### config.mk
export PLATFORM = ihp-sg13g2
export DESIGN_NAME = tia_sync_ctrl
export DESIGN_NICKNAME = d
export VERILOG_FILES = /design/src/rtl/tia_sync_ctrl.sv
export SDC_FILE = /design/constraint.sdc
export NUM_CORES = 1
export LEC_CHECK = 0
export CORE_MARGIN = 25
export CORE_UTILIZATION = 40
export DETAILED_ROUTE_END_ITERATION = 16
export DONT_BUFFER_PORTS = 1
export PLACE_DENSITY = 0.68
export SKIP_CTS_REPAIR_TIMING = 1
export SLEW_MARGIN = 20
export SYNTH_ARGS = -nofsm -noshare
export SYNTH_HDL_FRONTEND = slang
export SYNTH_SLANG_ARGS = --single-unit
### constraint.sdc
create_clock -name Clk -period 1.2 [get_ports Clk]
set_input_delay 0.24 -clock Clk [delete_from_list [all_inputs] [get_ports Clk]]
set_output_delay 0.24 -clock Clk [all_outputs]
set_load 0.005 [all_outputs]
### src/rtl/tia_sync_ctrl.sv
// TIA beam timing: color-clock/scanline counters, CPU clock-enable and WSYNC halt.
// Optional RSYNC register (0x03) is built when TIA_RSYNC_EN is defined.
module tia_sync_ctrl (
    input  logic        Clk,
    input  logic        Reset,
    input  logic        R,
    input  logic [12:0] A,
    input  logic [7:0]  D,
    output logic        CpuEn,
    output logic        RDY,
    output logic [7:0]  HCount,
    output logic [7:0]  xPos,
    output logic [8:0]  ScanLine,
    output logic        HBlank,
    output logic        VBlank,
    output logic        VSync,
    output logic        Blank,
    output logic        LineStart
);

    localparam logic [7:0] LINE_LAST  = 8'd227;
    localparam logic [7:0] HBLANK_LEN = 8'd68;
    localparam logic [7:0] RSYNC_LOAD = 8'd225;
    localparam logic [8:0] SL_MAX     = 9'd511;

    localparam logic [5:0] REG_VSYNC  = 6'h00;
    localparam logic [5:0] REG_VBLANK = 6'h01;
    localparam logic [5:0] REG_WSYNC  = 6'h02;
`ifdef TIA_RSYNC_EN
    localparam logic [5:0] REG_RSYNC  = 6'h03;
`endif

    typedef enum logic {
        ST_RUN  = 1'b0,
        ST_HALT = 1'b1
    } halt_e;

    logic [1:0] phase_q, phase_d;
    logic       cpuen_q, cpuen_d;
    logic [7:0] hcount_q, hcount_d;
    logic [8:0] scanline_q, scanline_d;
    logic       vsync_q, vsync_d;
    logic       vblank_q, vblank_d;
    logic       rdy_q, rdy_d;
    halt_e      state_q, state_d;

    logic wr_en, wr_vsync, wr_vblank, wr_wsync, wr_rsync;
    logic line_end, vsync_fall;

    // Address/data bits outside the decoded sync registers.
    logic unused_bus;
    assign unused_bus = ^{A[11:8], A[6], D[7:2], D[0]};

    // Bus decode: writes land only on the CPU-enabled color clock.
    always_comb begin
        wr_en     = cpuen_q & ~R & ~A[12] & ~A[7];
        wr_vsync  = wr_en & (A[5:0] == REG_VSYNC);
        wr_vblank = wr_en & (A[5:0] == REG_VBLANK);
        wr_wsync  = wr_en & (A[5:0] == REG_WSYNC);
`ifdef TIA_RSYNC_EN
        wr_rsync  = wr_en & (A[5:0] == REG_RSYNC);
`else
        wr_rsync  = 1'b0;
`endif
        line_end   = (hcount_q == LINE_LAST);
        vsync_fall = wr_vsync & ~D[1] & vsync_q;
    end

    always_comb begin
        phase_d = (phase_q == 2'd2) ? 2'd0 : phase_q + 2'd1;
        cpuen_d = (phase_d == 2'd2);

        hcount_d = line_end ? 8'd0 : hcount_q + 8'd1;
        if (wr_rsync)
            hcount_d = RSYNC_LOAD;

        scanline_d = scanline_q;
        if (line_end && scanline_q != SL_MAX)
            scanline_d = scanline_q + 9'd1;
        if (vsync_fall)
            scanline_d = 9'd0;

        vsync_d  = wr_vsync  ? D[1] : vsync_q;
        vblank_d = wr_vblank ? D[1] : vblank_q;
    end

    // Halt FSM: a WSYNC accepted on the wrap edge wins over the release,
    // so the CPU stays stalled for the whole following line.
    always_comb begin
        state_d = state_q;
        case (state_q)
            ST_RUN:  if (wr_wsync) state_d = ST_HALT;
            ST_HALT: if (line_end && !wr_wsync) state_d = ST_RUN;
            default: state_d = ST_RUN;
        endcase
        rdy_d = (state_d == ST_RUN);
    end

    always_ff @(posedge Clk) begin
        if (Reset) begin
            phase_q    <= 2'd0;
            cpuen_q    <= 1'b0;
            hcount_q   <= 8'd0;
            scanline_q <= 9'd0;
            vsync_q    <= 1'b0;
            vblank_q   <= 1'b0;
            rdy_q      <= 1'b1;
            state_q    <= ST_RUN;
        end else begin
            phase_q    <= phase_d;
            cpuen_q    <= cpuen_d;
            hcount_q   <= hcount_d;
            scanline_q <= scanline_d;
            vsync_q    <= vsync_d;
            vblank_q   <= vblank_d;
            rdy_q      <= rdy_d;
            state_q    <= state_d;
        end
    end

    assign CpuEn     = cpuen_q;
    assign RDY       = rdy_q;
    assign HCount    = hcount_q;
    assign ScanLine  = scanline_q;
    assign VSync     = vsync_q;
    assign VBlank    = vblank_q;
    assign HBlank    = (hcount_q < HBLANK_LEN);
    assign xPos      = HBlank ? 8'd0 : hcount_q - HBLANK_LEN;
    assign Blank     = HBlank | vblank_q | vsync_q;
    assign LineStart = (hcount_q == 8'd0);

endmodule

Word-level counts from Yosys, hierarchy flattened
Cells that the tools add are included.
W data, S select, Z words.
{"block": "word_totals", "inputBits": 24, "ff_bits": 24}
{"block": "op_classes", "n_mux": 5, "magnitude_cmp": 1, "reduce_logical": 7, "addsub": 4, "eq_ne": 6, "bitwise_logic": 16}
{"operator": "$add A9 B1 Y9 const B", "n": 1}
{"operator": "$ne A9 B9 Y1 const B", "n": 1}
{"operator": "$add A8 B1 Y8 const B", "n": 1}
{"operator": "$and A1 B1 Y1", "n": 8}
{"operator": "$eq A8 B8 Y1 const B", "n": 1}
{"operator": "$logic_not A8 Y1", "n": 1}
{"operator": "$lt A8 B7 Y1 const B", "n": 1}
{"operator": "$mux W8", "n": 1}
{"operator": "$sub A8 B7 Y8 const B", "n": 1}
{"operator": "$eq A6 B1 Y1 const B", "n": 1}
{"operator": "$eq A6 B2 Y1 const B", "n": 1}
{"operator": "$logic_not A6 Y1", "n": 1}
{"operator": "$not A1 Y1", "n": 6}
{"operator": "$eq A2 B2 Y1 const B", "n": 2}
{"operator": "$reduce_or A2 Y1", "n": 2}
{"operator": "$add A2 B1 Y2 const B", "n": 1}
{"operator": "$logic_and A1 B1 Y1", "n": 2}
{"operator": "$mux W1", "n": 2}
{"operator": "$mux W2", "n": 1}
{"operator": "$or A1 B1 Y1", "n": 2}
{"operator": "$pmux W1 S2", "n": 1}
{"operator": "$logic_not A1 Y1", "n": 1}

Depth between registers and ports, before layout
{"block": "depth", "depth_word": 10, "ltp_mapped": 5, "mapped_depth_nobuf": 4}

Least setup slack after synthesis
No wires, ideal clock.
{"block": "synth_path", "path_kind": "input to register", "startpoint": "in A[7]", "endpoint": "reg scanline_q[1] (netlist: ScanLine[1])", "setup_slack_ns": 0.103, "path_stages": 5, "arrival_ns": 0.975, "required_time_ns": 1.078, "cell_sequence": "or4_1 nor4_2 buf_8 a21oi_1 mux2_1"}
{"block": "synth_via", "elab_chain_len": 6}
{"element": "start: declaration", "line_no": "7", "text": "input logic [12:0] A,"}
{"element": "$not A1 Y1", "line_no": "56", "text": "wr_en = cpuen_q & ~R & ~A[12] & ~A[7];"}
{"element": "$and A1 B1 Y1", "line_no": "56"}
{"element": "$and A1 B1 Y1", "line_no": "57", "text": "wr_vsync = wr_en & (A[5:0] == REG_VSYNC);"}
{"element": "$and A1 B1 Y1 (2 in a row)", "line_no": "66", "text": "vsync_fall = wr_vsync & ~D[1] & vsync_q;"}
{"element": "$reduce_or A2 Y1 (no source line)"}
{"element": "end signal: assignment", "line_no": "113", "text": "scanline_q <= scanline_d;"}
{"element": "end: declaration", "line_no": "41", "text": "logic [8:0] scanline_q, scanline_d;"}
No other way between the ends.
A chain may end at the register's enable or synchronous reset.

Worst setup path in the final report
{"block": "layout_path", "startpoint": "reg hcount_q[3] (netlist: HCount[3])", "endpoint": "out Blank"}
{"block": "layout_via", "elab_chain_len": 3}
{"element": "start: declaration", "line_no": "40", "text": "logic [7:0] hcount_q, hcount_d;"}
{"element": "start signal: assignment", "line_no": "112", "text": "hcount_q <= hcount_d;"}
{"element": "$lt A8 B7 Y1", "line_no": "127", "text": "assign HBlank = (hcount_q < HBLANK_LEN);"}
{"element": "$or A1 B1 Y1 (2 in a row)", "line_no": "129", "text": "assign Blank = HBlank | vblank_q | vsync_q;"}
{"element": "end: declaration", "line_no": "17", "text": "output logic Blank,"}
No other way between the ends.

==> report_table.html <==
<table>
<tr><th>Metric</th><th>Value</th></tr>
<tr><th colspan="2">Run status</th></tr>
<tr><td>Result of the run</td><td>finished, final reports clean</td></tr>
<tr><th colspan="2">Setup path</th></tr>
<tr><td>Worst Setup SP</td><td>HCount[3]</td></tr>
<tr><td>Type of destination of the critical path</td><td>output port</td></tr>
<tr><td>Cell breakdown of the critical path</td><td>nor4_2 &gt; nor2b_2 &gt; nor2_2 &gt; or3_1</td></tr>
<tr><td>CP top delay family</td><td>simple AND/OR/NAND/NOR gates</td></tr>
<tr><td>CP peak stage delay</td><td>0.20 ns</td></tr>
<tr><td>Worst-case register-to-register setup slack</td><td>0.09 ns</td></tr>
<tr><td>Cell at the slowest stage of the critical path</td><td>sg13g2_dfrbpq_2</td></tr>
<tr><td>Length in cells of the worst reg-to-reg path</td><td>7</td></tr>
<tr><td>Data required time at the worst endpoint</td><td>0.96 ns</td></tr>
<tr><td>Worst r2r src</td><td>HCount[5]</td></tr>
<tr><td>Category of the critical setup timing path</td><td>reg2out</td></tr>
<tr><td>Reg2reg end</td><td>ScanLine[8]</td></tr>
<tr><td>Type of origin of the critical path</td><td>flop</td></tr>
<tr><td>Buf/Inv on CP</td><td>0</td></tr>
<tr><td>CP arrival</td><td>between 0.9 and 1 ns</td></tr>
<tr><td>Critical path peak fanout</td><td>8</td></tr>
<tr><th colspan="2">Finish</th></tr>
<tr><td>Layout cell share with drive strength beyond 1</td><td>0.110</td></tr>
<tr><td>Storage element area</td><td>~1100 um2</td></tr>
<tr><td>Area taken by multi-input logic gates</td><td>1250 um2</td></tr>
<tr><td>Share of the core filled with cells</td><td>0.502</td></tr>
<tr><td>Area added between synthesis and finish</td><td>20.0%</td></tr>
<tr><td>Non-filler cells, final</td><td>210</td></tr>
<tr><td>Antenna diode instance count</td><td>0</td></tr>
<tr><td>Most common library cell in the layout ignoring fill and taps</td><td>sg13g2_buf_1</td></tr>
<tr><td>Fill count</td><td>371</td></tr>
<tr><td>Final net count</td><td>235</td></tr>
<tr><td>Most frequent cells in the layout</td><td>29 x sg13g2_buf_1, 23 x sg13g2_tiehi, 18 x sg13g2_dfrbpq_1</td></tr>
<tr><th colspan="2">Timing</th></tr>
<tr><td>Final-layout worst hold slack</td><td>about 0.098 ns</td></tr>
<tr><td>Min cycle time layout</td><td>1.18 ns</td></tr>
<tr><td>Pin slew with the least headroom to its limit</td><td>about 0.27 ns</td></tr>
<tr><td>Portion of the clock cycle consumed by the worst path in the final layout</td><td>0.981</td></tr>
<tr><td>Number of max-fanout violations in the final report</td><td>0</td></tr>
<tr><td>Slew Limit Fails</td><td>0</td></tr>
<tr><td>Post-Route Setup TNS</td><td>0 ns</td></tr>
<tr><td>Slew margin rel.</td><td>0.891</td></tr>
<tr><td>Maximum clock frequency</td><td>about 850 MHz</td></tr>
<tr><td>Fin Clk Skew</td><td>0.00439 ns</td></tr>
<tr><td>Unrepaired setup endpoints after global routing</td><td>true</td></tr>
<tr><td>Number of setup violations in the final report</td><td>0</td></tr>
<tr><td>Number of endpoints with negative hold slack in the final report</td><td>0</td></tr>
<tr><th colspan="2">Global routing</th></tr>
<tr><td>Via count of the first global-routing pass</td><td>1,167</td></tr>
<tr><td>Maximum number of pins on one net before global-route repair</td><td>22</td></tr>
<tr><td>Total routing usage reported by global routing</td><td>0.0458</td></tr>
<tr><td>Global-route wire length before repair</td><td>8.04 mm</td></tr>
<tr><td>Global route total overflow</td><td>0</td></tr>
<tr><td>Antenna violations before repair</td><td>0</td></tr>
<tr><th colspan="2">Floorplanning</th></tr>
<tr><td>Floorplan die width</td><td>128 um</td></tr>
<tr><td>Die H</td><td>between 100 and 150 um</td></tr>
<tr><td>Die area</td><td>16,500 um2</td></tr>
<tr><td>Starting utilization of the core area</td><td>0.419</td></tr>
<tr><td>Floorplan row count</td><td>20</td></tr>
<tr><td>Floorplan Core Area</td><td>5880 um2</td></tr>
<tr><td>Tap cell count</td><td>0</td></tr>
<tr><td>Boundary pin count</td><td>56</td></tr>
<tr><th colspan="2">Yosys</th></tr>
<tr><td>Synth top area share</td><td>0.458</td></tr>
<tr><td>Number of library cell types mapped by synthesis</td><td>29</td></tr>
<tr><td>Post-synthesis instance area</td><td>2460 um2</td></tr>
<tr><td>Flops &amp; latches, synth</td><td>23</td></tr>
<tr><td>Top cells by area in the synthesized netlist</td><td>sg13g2_dfrbpq_1 46%, sg13g2_a21oi_1 5.9%, sg13g2_mux2_1 3.7%, sg13g2_nor2_1 3.5%, sg13g2_and4_1 2.9%</td></tr>
<tr><td>Sequential share of the synthesized area</td><td>0.458</td></tr>
<tr><td>Synth warnings</td><td>1</td></tr>
<tr><td>Mean post-synth cell area</td><td>roughly 16 um2</td></tr>
<tr><td>Post-Synthesis Cells</td><td>153</td></tr>
<tr><td>Cell type contributing the most total cell area after synthesis</td><td>sg13g2_dfrbpq_1</td></tr>
<tr><th colspan="2">Clock tree</th></tr>
<tr><td>Clock transition at the register clock pins on the worst setup and hold paths after CTS</td><td>0.05 ns</td></tr>
<tr><td>Clock tree from TritonCTS</td><td>built</td></tr>
<tr><td>Buffer levels on the longest clock path</td><td>2</td></tr>
<tr><td>Insertion delay to the later sink of the worst-skew pair</td><td>0.19 ns</td></tr>
<tr><td>Sink count of the clock tree</td><td>23</td></tr>
<tr><td>Clock buffers created by TritonCTS</td><td>5</td></tr>
<tr><td>Root Buffer Master</td><td>sg13g2_buf_4</td></tr>
<tr><td>Number of levels in the clock H-tree</td><td>2</td></tr>
<tr><th colspan="2">Hold path</th></tr>
<tr><td>Destination of the worst hold path</td><td>phase_q[1]</td></tr>
<tr><td>Class of the tightest hold or removal check</td><td>in2reg</td></tr>
<tr><td>Hold Path Depth</td><td>1</td></tr>
<tr><td>Worst hold start</td><td>Reset</td></tr>
<tr><th colspan="2">Pwr</th></tr>
<tr><td>Pwr/cell area</td><td>489 nW/um2</td></tr>
<tr><td>Peak supply drop</td><td>7530 uV</td></tr>
<tr><td>Total design power</td><td>1.44 mW</td></tr>
<tr><td>Lkg Pwr</td><td>about 190 nW</td></tr>
<tr><th colspan="2">Drt</th></tr>
<tr><td>Length of routed wiring on Metal2</td><td>3.21 mm</td></tr>
<tr><td>Wire length per cell after detailed routing</td><td>25.8 um</td></tr>
<tr><td>Via count</td><td>1,192</td></tr>
<tr><td>Metal3 WL post-DR</td><td>between 2 and 2.5 mm</td></tr>
<tr><td>Antenna violation net count after detailed routing</td><td>0</td></tr>
<tr><td>DR iter-0 viols</td><td>64</td></tr>
<tr><td>Residual DRC</td><td>0</td></tr>
<tr><td>1st-pass router iterations</td><td>4</td></tr>
<tr><td>Final routed wirelength across all metal layers</td><td>5.42 mm</td></tr>
<tr><td>Via density</td><td>5.68</td></tr>
<tr><td>Metal4 routed wirelength</td><td>27 um</td></tr>
<tr><th colspan="2">Place</th></tr>
<tr><td>Placed Cells incl. Taps</td><td>195</td></tr>
<tr><td>Count of input and output buffers</td><td>0</td></tr>
<tr><td>Post-DP HPWL</td><td>between 4 and 5 mm</td></tr>
<tr><td>Final GP Congestion</td><td>0.570</td></tr>
<tr><th colspan="2">Flow run</th></tr>
<tr><td>Maxcap violations</td><td>0</td></tr>
</table>
worst max-delay path by stage:
stage	to	cells past startpoint
after global routing	Blank	4
final	Blank	4
after CTS	Blank	4
after detailed placement	ScanLine[8]	6
after floorplan	ScanLine[1]	5
after global placement	ScanLine[6]	6
sequential cells by signal (all words and copies together), names as in the netlist:
signal	count
state_q	1
HCount	8
ScanLine	9
VBlank	1
phase_q	2
RDY	1
VSync	1
synth_stat cells:
library cell,count
sg13g2_dfrbpq_1,23
sg13g2_a21oi_1,16
sg13g2_nor2_1,12
sg13g2_nand2_1,9
sg13g2_inv_1,8
sg13g2_nor3_1,7
sg13g2_nand2b_1,6
sg13g2_nand3_1,6
sg13g2_nand4_1,6
sg13g2_nor2b_1,6
sg13g2_or2_1,6
sg13g2_and2_1,5
sg13g2_and4_1,5
sg13g2_mux2_1,5
sg13g2_xor2_1,5
sg13g2_a21o_1,3
sg13g2_and3_1,3
sg13g2_nor4_2,3
sg13g2_xnor2_1,3
sg13g2_buf_1,2
sg13g2_buf_2,2
sg13g2_nor4_1,2
sg13g2_o21ai_1,2
sg13g2_or3_1,2
sg13g2_or4_1,2
sg13g2_a22oi_1,1
sg13g2_buf_8,1
sg13g2_nor2_2,1
sg13g2_tiehi,1
metal layers:
metal | track usage | part of all wire
Metal2 | 0.122 | 0.59
Metal5 | 0 | 0
Metal4 | 0 | 0.0050
Metal3 | 0.0673 | 0.40
kinds of logic (layout without fill, tap and decap cells):
| kind of cell | count (synthesis) | count (layout) | share of synthesized area |
|---|---|---|---|
| other cells | 1 | 23 | 0.00295 |
| buf+inv | 13 | 48 | 0.0406 |
| simple gates | 81 | 81 | 0.328 |
| mux | 5 | 5 | 0.0369 |
| compound gates | 22 | 22 | 0.0863 |
| flops | 23 | 23 | 0.458 |
| xor+xnor | 8 | 8 | 0.0472 |
final cells by class:
| class | count | share of cell area |
|---|---|---|
| Multi-Input combinational cell | 116 | 0.424 |
| Timing Repair Buffer | 34 | 0.0934 |
| Clock inverter | 1 | 0.00184 |
| Sequential cell | 23 | 0.385 |
| Inverter | 8 | 0.0148 |
| Clock buffer | 5 | 0.0246 |
| Tie cell | 23 | 0.0565 |
power breakdown:
| group | internal (mW) | total, mW | switching, mW |
|---|---|---|---|
| clock network | 0.156 | 0.325 | 0.169 |
| registers | 1.05 | 1.05 | 0.00520 |
| logic | 0.0286 | 0.0673 | 0.0387 |
per-stage QoR:
stage                     worst slack (ns)  instance area [um2]
after floorplan                      0.103                 2620
after global placement              0.0806                 2760
after detailed placement           0.00717                 2760
after CTS                           -0.114                 2840
after global routing               -0.0665                 2950
final                               0.0230                 2950
(Power assumes the default switching activity.)
